## src/rtl/fft_pkg.sv

```systemverilog
// Shared types and helpers for the FFT front end: sizing defaults, loader
// state encoding and the bit-reversal used to scatter natural-order samples.
package fft_pkg;

  localparam int BIT_WIDTH_DEF = 16;
  localparam int N_POINT_DEF   = 64;
  localparam int LOG2N_DEF     = 6;

  typedef enum logic {
    LOAD  = 1'b0,
    DRAIN = 1'b1
  } state_e;

  // Reverses the low log2n bits of k; bits at and above log2n come back as 0.
  function automatic logic [31:0] bitrev(input logic [31:0] k, input int log2n);
    logic [31:0] r;
    r = '0;
    for (int i = 0; i < 32; i++) begin
      if (i < log2n) r[i] = k[log2n-1-i];
    end
    return r;
  endfunction

endpackage

```

## src/rtl/fft_pair_bank.sv

```systemverilog
// Dual-bank sample store: one write port addressed by the bit-reversed index,
// and a combinational read of the same row from both banks.
module fft_pair_bank
  import fft_pkg::*;
#(
  parameter int bit_width = BIT_WIDTH_DEF,
  parameter int LOG2N     = LOG2N_DEF
) (
  input  logic                   clk,
  input  logic                   we,
  input  logic [LOG2N-1:0]       wr_addr,
  input  logic [bit_width-1:0]   wr_re,
  input  logic [bit_width-1:0]   wr_im,
  input  logic [LOG2N-2:0]       rd_row,
  output logic [2*bit_width-1:0] even_word,
  output logic [2*bit_width-1:0] odd_word
);

  localparam int HALF = 2 ** (LOG2N - 1);

  logic [2*bit_width-1:0] even_mem [HALF];
  logic [2*bit_width-1:0] odd_mem  [HALF];

  // Bit 0 of the reversed address picks the bank, the rest is the row.
  always_ff @(posedge clk) begin
    if (we && !wr_addr[0]) even_mem[wr_addr[LOG2N-1:1]] <= {wr_re, wr_im};
    if (we &&  wr_addr[0]) odd_mem[wr_addr[LOG2N-1:1]]  <= {wr_re, wr_im};
  end

  assign even_word = even_mem[rd_row];
  assign odd_word  = odd_mem[rd_row];

endmodule

```

## src/rtl/fft_bitrev_loader.sv

```systemverilog
// Collects one natural-order frame into bit-reversed storage, then streams the
// first-stage butterfly operand pairs (x[2p], x[2p+1]) downstream.
module fft_bitrev_loader
  import fft_pkg::*;
#(
  parameter int bit_width = BIT_WIDTH_DEF,
  parameter int N_POINT   = N_POINT_DEF,
  parameter int LOG2N     = LOG2N_DEF
) (
  input  logic                        clk,
  input  logic                        rst_n,
  input  logic                        in_valid,
  output logic                        in_ready,
  input  logic signed [bit_width-1:0] in_re,
  input  logic signed [bit_width-1:0] in_im,
  output logic                        out_valid,
  input  logic                        out_ready,
  output logic signed [bit_width-1:0] Re_o1,
  output logic signed [bit_width-1:0] Im_o1,
  output logic signed [bit_width-1:0] Re_o2,
  output logic signed [bit_width-1:0] Im_o2,
  output logic [LOG2N-2:0]            pair_idx,
  output logic                        frame_done
);

  if (N_POINT < 4 || (2 ** LOG2N) != N_POINT) begin : g_bad_param
    $error("fft_bitrev_loader: N_POINT must equal 2**LOG2N and be at least 4");
  end

  localparam int HALF = N_POINT / 2;
  localparam logic [LOG2N-1:0] K_LAST    = LOG2N'(N_POINT - 1);
  localparam logic [LOG2N-2:0] PAIR_LAST = (LOG2N-1)'(HALF - 1);

  // Handshakes: a transfer happens on a rising edge where valid and ready are
  // both 1; valid never depends on ready, and data holds while valid & !ready.
  state_e state, next_state;
  logic [LOG2N-1:0]       k;
  logic [LOG2N-1:0]       p;
  logic [LOG2N-1:0]       wr_addr;
  logic [2*bit_width-1:0] even_word, odd_word;
  logic                   in_fire, out_fire, load_out, last_fire;

  assign in_ready = rst_n && (state == LOAD);
  assign wr_addr  = LOG2N'(bitrev(32'(k), LOG2N));

  fft_pair_bank #(.bit_width(bit_width), .LOG2N(LOG2N)) u_bank (
    .clk       (clk),
    .we        (in_fire),
    .wr_addr   (wr_addr),
    .wr_re     (in_re),
    .wr_im     (in_im),
    .rd_row    (p[LOG2N-2:0]),
    .even_word (even_word),
    .odd_word  (odd_word)
  );

  always_ff @(posedge clk or negedge rst_n) begin
    if (!rst_n) state <= LOAD;
    else        state <= next_state;
  end

  always_comb begin
    next_state = state;
    in_fire    = 1'b0;
    load_out   = 1'b0;
    last_fire  = 1'b0;
    out_fire   = out_valid && out_ready;
    unique case (state)
      LOAD: begin
        in_fire = in_valid;
        if (in_valid && k == K_LAST) next_state = DRAIN;
      end
      DRAIN: begin
        // p reaching HALF (top bit set) means every pair has been issued.
        load_out  = (!out_valid || out_ready) && !p[LOG2N-1];
        last_fire = out_fire && pair_idx == PAIR_LAST;
        if (last_fire) next_state = LOAD;
      end
      default: next_state = LOAD;
    endcase
  end

  always_ff @(posedge clk or negedge rst_n) begin
    if (!rst_n) begin
      k          <= '0;
      p          <= '0;
      out_valid  <= 1'b0;
      frame_done <= 1'b0;
      Re_o1      <= '0;
      Im_o1      <= '0;
      Re_o2      <= '0;
      Im_o2      <= '0;
      pair_idx   <= '0;
    end else begin
      frame_done <= last_fire;
      // k wraps to 0 on the last sample because N_POINT is a power of two.
      if (in_fire) k <= k + 1'b1;
      if (load_out) begin
        {Re_o1, Im_o1} <= even_word;
        {Re_o2, Im_o2} <= odd_word;
        pair_idx       <= p[LOG2N-2:0];
        out_valid      <= 1'b1;
        p              <= p + 1'b1;
      end else if (last_fire) begin
        out_valid <= 1'b0;
        p         <= '0;
      end else if (out_fire) begin
        out_valid <= 1'b0;
      end
    end
  end

endmodule

```

## config.mk

```make
export PLATFORM = asap7
export DESIGN_NAME = fft_bitrev_loader
export DESIGN_NICKNAME = d
export VERILOG_FILES = /design/src/rtl/fft_pkg.sv /design/src/rtl/fft_pair_bank.sv /design/src/rtl/fft_bitrev_loader.sv
export SDC_FILE = /design/constraint.sdc
export NUM_CORES = 2
export LEC_CHECK = 0
export ABC_AREA = 1
export BUFFER_PORTS_ARGS = -buffer_cell BUFx3_ASAP7_75t_R
export CORE_MARGIN = 2
export CORE_UTILIZATION = 51
export CORNER = WC
export CTS_CLUSTER_DIAMETER = 40
export DETAILED_ROUTE_END_ITERATION = 10
export PLACE_DENSITY = 0.67
export SLEW_MARGIN = 10
export SYNTH_ARGS = -nofsm -noshare
export SYNTH_HDL_FRONTEND = slang
export SYNTH_SLANG_ARGS = --single-unit
```

## constraint.sdc

```tcl
# times in ps, capacitances in fF
create_clock -name clk -period 800 [get_ports clk]
set_input_delay 0 -clock clk [delete_from_list [all_inputs] [get_ports clk]]
set_output_delay 0 -clock clk [all_outputs]
set_load 1 [all_outputs]
```

## asap7_excerpts/config.mk

```make
# Some lines of asap7/config.mk
# A value set with ?= is a default, which the design's own settings replace.
export DONT_USE_CELLS          = *x1p*_ASAP7* *xp*_ASAP7*
export DONT_USE_CELLS          += SDF* ICG*
export IO_PLACER_H             ?= M4
export IO_PLACER_V             ?= M5
export MIN_ROUTING_LAYER       ?= M2
export MIN_CLK_ROUTING_LAYER   ?= M4
export MAX_ROUTING_LAYER       ?= M7
```

## asap7_excerpts/tech.lef

```lef
# Some lines of asap7/lef/asap7_tech_1x_201209.lef
LAYER M1
  TYPE ROUTING ;
  DIRECTION VERTICAL ;
  PITCH 0.036 ;
  WIDTH 0.018 ;
END M1
LAYER M2
  TYPE ROUTING ;
  DIRECTION HORIZONTAL ;
  WIDTH 0.018 ;
  PITCH 0.045 0.036 ;
END M2
LAYER M3
  TYPE ROUTING ;
  DIRECTION VERTICAL ;
  PITCH 0.036 ;
  WIDTH 0.018 ;
END M3
LAYER M4
  TYPE ROUTING ;
  DIRECTION HORIZONTAL ;
  PITCH 0.048 ;
  WIDTH 0.024 ;
END M4
LAYER M5
  TYPE ROUTING ;
  DIRECTION VERTICAL ;
  PITCH 0.048 ;
  WIDTH 0.024 ;
END M5
LAYER M6
  TYPE ROUTING ;
  DIRECTION HORIZONTAL ;
  PITCH 0.064 ;
  WIDTH 0.032 ;
END M6
LAYER M7
  TYPE ROUTING ;
  DIRECTION VERTICAL ;
  PITCH 0.064 ;
  WIDTH 0.032 ;
  TYPE ROUTING ;
  DIRECTION VERTICAL ;
END M7
# Some lines of asap7/lef/asap7sc7p5t_28_R_1x_220121a.lef
SITE asap7sc7p5t
  CLASS CORE ;
  SIZE 0.054 BY 0.270 ;
END asap7sc7p5t
```

## asap7_excerpts/setRC.tcl

```tcl
# Some lines of asap7/setRC.tcl
# kohm/um and fF/um, for estimates until the routed wires are extracted.
set_layer_rc -layer M2 -resistance 4.62311E-02 -capacitance 1.84542E-01
set_layer_rc -layer M3 -resistance 3.63251E-02 -capacitance 1.53955E-01
set_layer_rc -layer M4 -resistance 2.03083E-02 -capacitance 1.89434E-01
set_layer_rc -layer M5 -resistance 1.93005E-02 -capacitance 1.71593E-01
set_layer_rc -layer M6 -resistance 1.18619E-02 -capacitance 1.76146E-01
set_layer_rc -layer M7 -resistance 1.25311E-02 -capacitance 1.47030E-01
set_wire_rc -signal -resistance 3.23151E-02 -capacitance 1.73323E-01
set_wire_rc -clock -resistance 5.13971E-02 -capacitance 1.44549E-01
```

## asap7_excerpts/cells.lib

```liberty
/* Excerpt of the cell library that the flow read, with its values unchanged. Cells: for some kinds
   of gate, the type with the most instances after synthesis. Some cells of the worst setup path
   after synthesis are included. Some of that path's arcs have their delay table, with only the
   index points near the path's slews and loads. Where several tables fit an arc's edges, the
   slowest sets its delay; tables that set no delay on this path are left out. Units and nominal
   conditions, the same in each file, are given once. Other cells, attributes and tables are
   omitted. */
/* asap7/lib/NLDM/asap7sc7p5t_AO_RVT_SS_nldm_211120.lib.gz */
library (asap7sc7p5t_AO_RVT_SS_nldm_211120) {
  delay_model : table_lookup;
  capacitive_load_unit (1,ff);
  leakage_power_unit : "1pW";
  time_unit : "1ps";
  voltage_unit : "1V";
  nom_temperature : 100;
  nom_voltage : 0.63;
  operating_conditions (PVT_0P63V_100C) {
    process : 1;
    temperature : 100;
    voltage : 0.63;
  }
  lu_table_template (delay_template_7x7_x1) {
    variable_1 : input_net_transition;
    variable_2 : total_output_net_capacitance;
  }
  cell (AO21x1_ASAP7_75t_R) {
    area : 0.08748;
    leakage_power () {
      value : 1595.57;
    }
    pin (Y) {
      direction : output;
      function : "(A1 * A2) + (B)";
      max_capacitance : 46.08;
      timing () {
        related_pin : "B";
        timing_sense : positive_unate;
        timing_type : combinational;
        when : "(!A1 * A2)";
        cell_fall (delay_template_7x7_x1) {
          index_1 ("10, 20, 40");
          index_2 ("0.72, 1.44");
          values ( \
            "32.5565, 37.1781", \
            "34.9007, 39.5338", \
            "39.6074, 44.2429" \
          );
        }
      }
    }
    pin (A1) {
      direction : input;
      capacitance : 0.514506;
    }
    pin (A2) {
      direction : input;
      capacitance : 0.528252;
    }
    pin (B) {
      direction : input;
      capacitance : 0.529141;
    }
  }
}
/* asap7/lib/NLDM/asap7sc7p5t_INVBUF_RVT_SS_nldm_220122.lib.gz */
library (asap7sc7p5t_INVBUF_RVT_SS_nldm_211120) {
  lu_table_template (delay_template_7x7_x1) {
    variable_1 : input_net_transition;
    variable_2 : total_output_net_capacitance;
  }
  cell (BUFx3_ASAP7_75t_R) {
    area : 0.08748;
    pin (Y) {
      direction : output;
      function : "A";
      max_capacitance : 92.16;
      timing () {
        related_pin : "A";
        timing_sense : positive_unate;
        timing_type : combinational;
        cell_fall (delay_template_7x7_x1) {
          index_1 ("10, 20");
          index_2 ("2.88, 5.76");
          values ( \
            "29.8185, 35.4588", \
            "33.4763, 39.1304" \
          );
        }
      }
    }
    pin (A) {
      direction : input;
      capacitance : 0.587707;
    }
  }
  cell (INVx1_ASAP7_75t_R) {
    area : 0.04374;
    leakage_power () {
      value : 707.158;
    }
    pin (Y) {
      direction : output;
      function : "!A";
      max_capacitance : 46.08;
      timing () {
        related_pin : "A";
        timing_sense : negative_unate;
        timing_type : combinational;
        cell_rise (delay_template_7x7_x1) {
          index_1 ("20, 40, 80");
          index_2 ("1.44, 2.88");
          values ( \
            "20.0288, 29.3156", \
            "26.8262, 36.9058", \
            "36.0015, 49.924" \
          );
        }
      }
    }
    pin (A) {
      direction : input;
      capacitance : 0.578766;
    }
  }
}
/* asap7/lib/NLDM/asap7sc7p5t_OA_RVT_SS_nldm_211120.lib.gz */
library (asap7sc7p5t_OA_RVT_SS_nldm_211120) {
  lu_table_template (delay_template_7x7_x1) {
    variable_1 : input_net_transition;
    variable_2 : total_output_net_capacitance;
  }
  cell (OAI21x1_ASAP7_75t_R) {
    area : 0.11664;
    pin (Y) {
      direction : output;
      function : "(!A1 * !A2) + (!B)";
      max_capacitance : 46.08;
      timing () {
        related_pin : "B";
        timing_sense : negative_unate;
        timing_type : combinational;
        when : "(!A1 * A2)";
        cell_fall (delay_template_7x7_x1) {
          index_1 ("20, 40, 80");
          index_2 ("0.72, 1.44");
          values ( \
            "16.2831, 19.6217", \
            "21.2404, 25.5968", \
            "27.8851, 33.9448" \
          );
        }
      }
    }
    pin (A1) {
      direction : input;
      capacitance : 1.02824;
    }
    pin (A2) {
      direction : input;
      capacitance : 0.874367;
    }
    pin (B) {
      direction : input;
      capacitance : 1.16756;
    }
  }
}
/* asap7/lib/NLDM/asap7sc7p5t_SEQ_RVT_SS_nldm_220123.lib */
library (asap7sc7p5t_SEQ_RVT_SS_nldm_220123) {
  lu_table_template (delay_template_7x7) {
    variable_1 : input_net_transition;
    variable_2 : total_output_net_capacitance;
  }
  cell (DFFASRHQNx1_ASAP7_75t_R) {
    area : 0.37908;
    pin (QN) {
      direction : output;
      function : "IQN";
      max_capacitance : 46.08;
      timing () {
        related_pin : "CLK";
        timing_sense : non_unate;
        timing_type : rising_edge;
        cell_fall (delay_template_7x7) {
          index_1 ("5, 10");
          index_2 ("1.44, 2.88, 5.76");
          values ( \
            "89.6984, 103.894, 124.444", \
            "91.5516, 105.75, 126.286" \
          );
        }
      }
    }
    pin (CLK) {
      direction : input;
      capacitance : 0.433982;
    }
    pin (D) {
      direction : input;
      capacitance : 0.527811;
    }
    pin (RESETN) {
      direction : input;
      capacitance : 0.704025;
    }
    pin (SETN) {
      direction : input;
      capacitance : 1.02641;
    }
    ff (IQN,IQNN) {
      clear : "!SETN";
      clocked_on : "CLK";
      next_state : "!D";
      preset : "!RESETN";
    }
  }
  cell (DFFHQNx1_ASAP7_75t_R) {
    area : 0.2916;
    leakage_power () {
      value : 3148.24;
    }
    pin (QN) {
      direction : output;
      function : "IQN";
      max_capacitance : 46.08;
    }
    pin (CLK) {
      direction : input;
      capacitance : 0.446638;
    }
    pin (D) {
      direction : input;
      capacitance : 0.524726;
    }
    ff (IQN,IQNN) {
      clocked_on : "CLK";
      next_state : "!D";
    }
  }
}
/* asap7/lib/NLDM/asap7sc7p5t_SIMPLE_RVT_SS_nldm_211120.lib.gz */
library (asap7sc7p5t_SIMPLE_RVT_SS_nldm_211120) {
  lu_table_template (delay_template_7x7_x1) {
    variable_1 : input_net_transition;
    variable_2 : total_output_net_capacitance;
  }
  cell (AND2x2_ASAP7_75t_R) {
    area : 0.08748;
    pin (Y) {
      direction : output;
      function : "(A * B)";
      max_capacitance : 92.16;
      timing () {
        related_pin : "B";
        timing_sense : positive_unate;
        timing_type : combinational;
        cell_rise (delay_template_7x7_x1) {
          index_1 ("10, 20, 40");
          index_2 ("1.44, 2.88");
          values ( \
            "29.6422, 35.3243", \
            "32.8624, 38.5289", \
            "39.1545, 44.7979" \
          );
        }
      }
    }
    pin (A) {
      direction : input;
      capacitance : 0.447496;
    }
    pin (B) {
      direction : input;
      capacitance : 0.490388;
    }
  }
  cell (NAND2x1_ASAP7_75t_R) {
    area : 0.08748;
    leakage_power () {
      value : 1019.9;
    }
    pin (Y) {
      direction : output;
      function : "(!A) + (!B)";
      max_capacitance : 46.08;
    }
    pin (A) {
      direction : input;
      capacitance : 0.924899;
    }
    pin (B) {
      direction : input;
      capacitance : 0.924444;
    }
  }
  cell (NAND3x1_ASAP7_75t_R) {
    area : 0.16038;
    pin (Y) {
      direction : output;
      function : "(!A) + (!B) + (!C)";
      max_capacitance : 46.08;
      timing () {
        related_pin : "B";
        timing_sense : negative_unate;
        timing_type : combinational;
        cell_rise (delay_template_7x7_x1) {
          index_1 ("20, 40, 80");
          index_2 ("0.72, 1.44, 2.88");
          values ( \
            "22.8095, 27.6863, 37.286", \
            "29.8894, 35.0387, 44.4757", \
            "40.4237, 47.2895, 58.9992" \
          );
        }
      }
    }
    pin (A) {
      direction : input;
      capacitance : 1.2053;
    }
    pin (B) {
      direction : input;
      capacitance : 1.17111;
    }
    pin (C) {
      direction : input;
      capacitance : 1.11928;
    }
  }
  cell (NOR2x1_ASAP7_75t_R) {
    area : 0.08748;
    leakage_power () {
      value : 1352.53;
    }
    pin (Y) {
      direction : output;
      function : "(!A * !B)";
      max_capacitance : 46.08;
    }
    pin (A) {
      direction : input;
      capacitance : 0.940205;
    }
    pin (B) {
      direction : input;
      capacitance : 0.955654;
    }
  }
}
```

* Yosys cells after proc, flatten, opt, wreduce, memory -nomap -nowiden
Memories as Yosys holds them, arrays and structs flattened. A register that Yosys moved wholly into a read port is not among the register bits.
Index checks and enable logic that the tools add are counted.
** Storage, ports and cells
- Logic and storage cells :: 43
- Input bits :: 36
- RAM bits :: 2048
- Register bits :: 20
- Output and inout bits :: 72
- Memories :: 2
** Memory list
- u_bank.even_mem :: words 32, width 32, read ports 1, clocked after Yosys merged registers in 1, write ports 1, line fft_pair_bank.sv:21 : logic [2*bit_width-1:0] even_mem [HALF];
- u_bank.odd_mem :: words 32, width 32, read ports 1, clocked after Yosys merged registers in 1, write ports 1, line fft_pair_bank.sv:22 : logic [2*bit_width-1:0] odd_mem [HALF];
** Operators by class
- Equal/unequal tests :: 2
- Add/subtract/negate cells :: 2
- Muxes and demuxes :: 15
- Bitwise gates (word level) :: 1
- Reduce and logical (&&, ||, !) cells :: 15
** Operator list (count)
- adder 6 x 1 -> 6 bit (second input constant) :: 2
- 2-to-1 mux 1 bit :: 12
- 2-to-1 mux 6 bit :: 2
- logical AND 1 bit :: 7
- == test 6 bit (second input constant) :: 1
- == test 5 bit (second input constant) :: 1
- zero test 1 bit :: 5
- nonzero test 3 bit :: 1
- case mux 1 bit (2 select lines) :: 1
- nonzero test 2 bit :: 1
- logical OR 1 bit :: 1
- inverter 1 bit :: 1

* Depth between registers and ports, before layout
- Depth in word-level cells :: 5
- Gate-level depth with buffers :: 11
- Mapped depth without buffers :: 8

* Hierarchy
Synthesis repeated with hierarchy kept, for this count alone.
** Second synthesis, totals
- Cells, all modules :: 12724
- Area total of the unflattened synthesis :: 1567.831 µm²
** Modules (own cells, without submodules)
- fft_pair_bank :: area each 1512.952 µm², sequential area each 597.197 µm², cells each 12343, instances 1
- fft_bitrev_loader :: area each 54.879 µm², sequential area each 31.843 µm², cells each 381, instances 1

* Least setup slack after synthesis
OpenSTA, ideal clock, no wires.
- Path kind :: flip-flop to flip-flop
- Start point :: register state
- End point :: register Im_o1[11] (read register of u_bank.even_mem)
- Setup time :: 38.6 ps
- Slack :: 350.6 ps
- Stages on the path, launching flop included :: 11
- Data required time :: 761.4 ps
- Path buffers :: 3
- Arrival :: 410.8 ps
- Period minus slack after synthesis :: 449.4 ps
- Path through :: DFFASRHQNx1 > INVx1 > NAND2x1 > AO21x1 > BUFx3 > INVx1 > AND2x2 > BUFx6f > BUFx6f > OAI21x1 > NAND3x1
** On the way
- Cells in the longest elaborated chain, start to end :: 1
** Ends and longest elaborated chain
- start, declared :: line fft_bitrev_loader.sv:36 : state_e state, next_state;
- start signal, assigned :: line fft_bitrev_loader.sv:59 : else state <= next_state;
- 2-to-1 mux 1 bit :: line fft_bitrev_loader.sv:68 : unique case (state)
- end, declared :: line fft_bitrev_loader.sv:19 : output logic signed [bit_width-1:0] Im_o1,
Every way passes these cells.
A chain may end at the register's enable or synchronous reset.

* Final worst setup path
Ends and elaborated chain as after synthesis.

* Cells and area after synthesis, for the excerpt's cell types
** Instances and area
- NOR2x1 :: count 2146, area 187.732 µm²
- DFFHQNx1 :: count 2048, area 597.197 µm²
- AO21x1 :: count 1716, area 150.116 µm²
- NAND2x1 :: count 1425, area 124.659 µm²
- INVx1 :: count 1312, area 57.387 µm²
- OAI21x1 :: count 830, area 96.811 µm²
- AND2x2 :: count 279, area 24.407 µm²
- BUFx3 :: count 249, area 21.783 µm²
- DFFASRHQNx1 :: count 84, area 31.843 µm²
- NAND3x1 :: count 65, area 10.425 µm²
- other types (22) :: count 2414, area 252.190 µm²
- all cells :: count 12568, area 1554.549 µm²

* Cell delays on the worst setup path before layout
OpenSTA, ideal clock, no wires.
** Launch
- Path kind :: flip-flop to flip-flop
- Launch clock arrival :: 0.0 ps
** Arc by arc
- DFFASRHQNx1 :: timing arc CLK to QN, edge in and out rise to fall, slew at the input 0.0 ps, output load 4.46 fF, cell delay 113.3 ps
- INVx1 :: timing arc A to Y, edge in and out fall to rise, slew at the input 74.9 ps, output load 1.45 fF, cell delay 34.9 ps
- NAND2x1 :: timing arc B to Y, edge in and out rise to fall, slew at the input 41.9 ps, output load 0.53 fF, cell delay 16.5 ps
- AO21x1 :: timing arc B to Y, edge in and out fall to fall, slew at the input 17.9 ps, output load 0.59 fF, cell delay 33.5 ps
- BUFx3 :: timing arc A to Y, edge in and out fall to fall, slew at the input 14.3 ps, output load 4.73 fF, cell delay 35.0 ps
- INVx1 :: timing arc A to Y, edge in and out fall to rise, slew at the input 23.2 ps, output load 1.56 fF, cell delay 21.9 ps
- AND2x2 :: timing arc B to Y, edge in and out rise to rise, slew at the input 28.4 ps, output load 1.12 fF, cell delay 34.3 ps
- BUFx6f :: timing arc A to Y, edge in and out rise to rise, slew at the input 17.7 ps, output load 11.38 fF, cell delay 35.5 ps
- BUFx6f :: timing arc A to Y, edge in and out rise to rise, slew at the input 33.0 ps, output load 11.67 fF, cell delay 41.0 ps
- OAI21x1 :: timing arc B to Y, edge in and out rise to fall, slew at the input 33.9 ps, output load 1.13 fF, cell delay 22.0 ps
- NAND3x1 :: timing arc B to Y, edge in and out fall to rise, slew at the input 23.7 ps, output load 0.53 fF, cell delay 22.8 ps
** At the end point
- Arrival :: 410.8 ps
- Data required time :: 761.4 ps
- Slack :: 350.6 ps

==> impl_metrics.csv <==
group,metric,value,unit
outcome,status,"finished clean",
setup_path,cp_slowest_cell,"BUFx2",
setup_path,cp-end-kind,"register",
routing,m3_length,20.3,mm
placement,placed_area,1540,um2
power_and_ir_drop,sw_frac_of_total,27.2,%
power_and_ir_drop,p_clk_share,24.3,%
routing,first_pass_iters,6,
floorplanning,ioPinCount,108,
logic_synthesis,syn_avg_cell_area,0.124,um2
setup_path,cpMostUsedCell,"NAND2x1",
logic_synthesis,syn-cell-area,1550,um2
cts,cts_sinks,2132,
routing,drt_wl_total,41.8,mm
layout,drive_gt1_share,15.5,%
floorplanning,die-area,3510,um2
cts,cts_tree,"done",
job,maxCapViolations,0,
power_and_ir_drop,powerDensity,6000,nW/um2
global_route,grt_overflow,0,
timing,fin_crit_sh,84.8,%
cts,cts-htree-levels,3,
routing,drt-wirelength-per-cell,3.19,um
timing,fmax,1.47,GHz
cts,path_clk_slew,22,ps
setup_path,path_delay_family,"buffers and inverters",
layout,layout_commonest_cell,"NOR2x1",
setup_path,cp-start-kind,"register",
power_and_ir_drop,total_power,9.73,mW
logic_synthesis,synth_warnings,1,
routing,ant_nets,0,
timing,hold_viol,0,
logic_synthesis,synth_cell_types,32,
cts,cts_buffer_depth,3,
layout,fillCellCount,15300,
power_and_ir_drop,peakVddDrop,3.19,mV
placement,hpwl,26.1,mm
timing,finalClockSkew,18.9,ps
power_and_ir_drop,p_leak,20600,nW
timing,drv_slew,0,
power_and_ir_drop,switching_power,2.65,mW
routing,routed-via-count,108000,
layout,layout_common_cells,"NOR2x1 (2146), DFFHQNx1 (2048), AO21x1 (1715)",
placement,io_buffer_count,107,
logic_synthesis,postSynthCellCount,12600,
layout,final_area,1620,um2
timing,max_slew_margin,6.93,%
layout,antenna_cells,0,
timing,hold_ws,26.7,ps
placement,gp_congestion,0.584,
routing,via_per_inst,8.20,
power_and_ir_drop,intPower,7.06,mW
floorplanning,fp.dieW,59.2,um
setup_path,crit_path_max_fanout,34,
setup_path,required,907,ps
worst_hold_path,hold_path.class,"in -> reg",
power_and_ir_drop,share_seq_of_total_power,48.9,%
logic_synthesis,ys_ff_latch,2132,
global_route,grt_max_degree,83,
global_route,grt_pass1_vias,92100,
floorplanning,num_rows,203,
cts,cts-root-buf,"BUFx16f",
global_route,grt_pass1_wl,59.4,mm
cts,numCtsBuffers,120,
layout,final_nets,12500,
setup_path,path_cells,"INVx1, NAND2x1, AO21x2, BUFx5, BUFx2, NAND2x1, NAND3x1",
floorplanning,start_util,51.4,%
setup_path,crit_buf_inv,3,
global_route,grt_usage,13.9,%
setup_path,max_stage_delay,168,ps
routing,wl_m4,5.32,mm
routing,drtIter0Drc,2181,
setup_path,arrival,785,ps
power_and_ir_drop,comb_power_share,26.8,%
timing,fin_crit,678,ps
timing,setup_viol,0,
floorplanning,fp.coreArea,3020,um2
setup_path,criticalPathCategory,"reg -> reg",
cts,clk_latency,157,ps
routing,drc,0,
routing,wl_m2,15.6,mm
timing,worst_pin_slew,298,ps
timing,setup_tns,0,ps
floorplanning,die_h,59.2,um
layout,area_growth,4.27,%
logic_synthesis,seq_area_frac_synth,40.5,%
timing,rsz0062_at_grt,"no",
worst reg2reg max path: stages (launching register included):
cell and delay, ps:
DFFASRHQNx1 142, INVx1 44, NAND2x1 23, AO21x2 36, BUFx5 96, BUFx2 199
NAND2x1 55, NAND3x1 40
per-stage QoR:
stage,worst slack [ps],cells,utilization (%)
final,122,13100,53.6
after detailed placement,139,12700,50.9
after floorplan,351,12700,-
after global placement,141,12700,50.9
after global routing,107,13100,53.6
after CTS,129,13100,53.6
synth_stat cells:
| cell | number | share of area [%] |
|---|---|---|
| AOI21x1 | 744 | 5.6 |
| INVx4 | 1 | 0.0056 |
| AOI211x1 | 57 | 0.64 |
| AND2x2 | 279 | 1.6 |
| BUFx5 | 31 | 0.23 |
| INVx3 | 4 | 0.019 |
| INVx2 | 4 | 0.015 |
| NOR2x1 | 2146 | 12 |
| DFFASRHQNx1 | 84 | 2.0 |
| OA21x2 | 471 | 3.1 |
| OR3x1 | 3 | 0.017 |
| DFFHQNx1 | 2048 | 38 |
| NOR2x2 | 26 | 0.24 |
| BUFx4 | 30 | 0.20 |
| NAND2x2 | 46 | 0.43 |
| NOR3x1 | 70 | 0.72 |
| XOR2x2 | 5 | 0.052 |
| TIEHIx1 | 1 | 0.0028 |
| NAND3x1 | 65 | 0.67 |
| BUFx3 | 249 | 1.4 |
| AND3x2 | 12 | 0.079 |
| AND3x1 | 29 | 0.16 |
| OAI21x1 | 830 | 6.2 |
| OAI22x1 | 2 | 0.019 |
| INVx1 | 1312 | 3.7 |
| NAND2x1 | 1425 | 8.0 |
| BUFx4f | 27 | 0.20 |
| BUFx2 | 600 | 2.8 |
| OR5x1 | 3 | 0.023 |
| BUFx6f | 73 | 0.68 |
| AO21x1 | 1716 | 9.7 |
| OR2x2 | 175 | 0.98 |
power groups by stage:
stage / Clock (mW) / Sequential [mW] / Combinational (mW)
6_report: 2.37 / 4.76 / 2.60
3_5_place_dp: 0 / 4.85 / 2.54
3_3_place_gp: 0 / 4.84 / 2.51
4_1_cts: 2.36 / 4.76 / 2.59
5_1_grt: 2.44 / 4.81 / 2.73
2_1_floorplan: 0 / 4.79 / 2.35
kinds of logic (layout without fill, tap and decap cells):
group | Yosys count | in the layout | share of synthesized area, %
xor+xnor | 5 | 5 | 0.0516
flops | 2132 | 2132 | 40.5
buf+inv | 2331 | 2201 | 9.26
other cells | 1 | 84 | 0.00281
compound gates | 3820 | 3820 | 25.2
simple gates | 4279 | 4279 | 25.0
what timing repair did:
| action | CTS | global route |
|---|---|---|
| setup buffers | 0 | 0 |
| hold buffers | 161 | 0 |
| endpoints found under the hold margin | 1125 | 0 |
final timing paths:
| path | start | cells past startpoint | to | slack, ps |
|---|---|---|---|---|
| setup / recovery | state | 7 | Im_o1[11] | 122 |
| hold / removal | in_im[11] | 5 | u_bank.odd_mem[29][11] | 27 |
| setup reg to reg | state | 7 | Im_o1[11] | 122 |
| hold reg to reg | u_bank.odd_mem[16][2] | 2 | u_bank.odd_mem[16][2] | 96 |
| max in group asynchronous | rst_n | 8 | Re_o1[11] | 562 |
| min in group asynchronous | rst_n | 7 | Re_o2[5] | 29 |
final cells by class:
cell class | instances | area (um2) | area share, %
Multi-Input combinational cell | 8104 | 781 | 48.2
Sequential cell | 2132 | 629 | 38.8
Clock buffer | 200 | 66.2 | 4.09
Timing Repair Buffer | 654 | 61.4 | 3.79
Inverter | 1321 | 58.7 | 3.62
Tap cell | 611 | 17.8 | 1.10
Tie cell | 84 | 3.67 | 0.227
Clock inverter | 26 | 2.61 | 0.161
metal layers:
layer  global-route usage [%]  vias up  part of all wire, %
M1                          -    39200                    -
M4                       3.19      501                   13
M7                          0        -                    0
M2                       34.1    60800                   37
M6                     0.0472        0                0.062
M3                       28.8     7177                   48
M5                       1.47       12                  1.5
registers in the layout, summed over array words and instances (netlist names), 5 cells and up:
signal,cells
k,6
p,6
u_bank.odd_mem,1024
Re_o1,16
u_bank.even_mem,1024
Re_o2,16
Im_o2,16
Im_o1,16
pair_idx,5
Note: power is estimated with default switching activity, not from simulation.
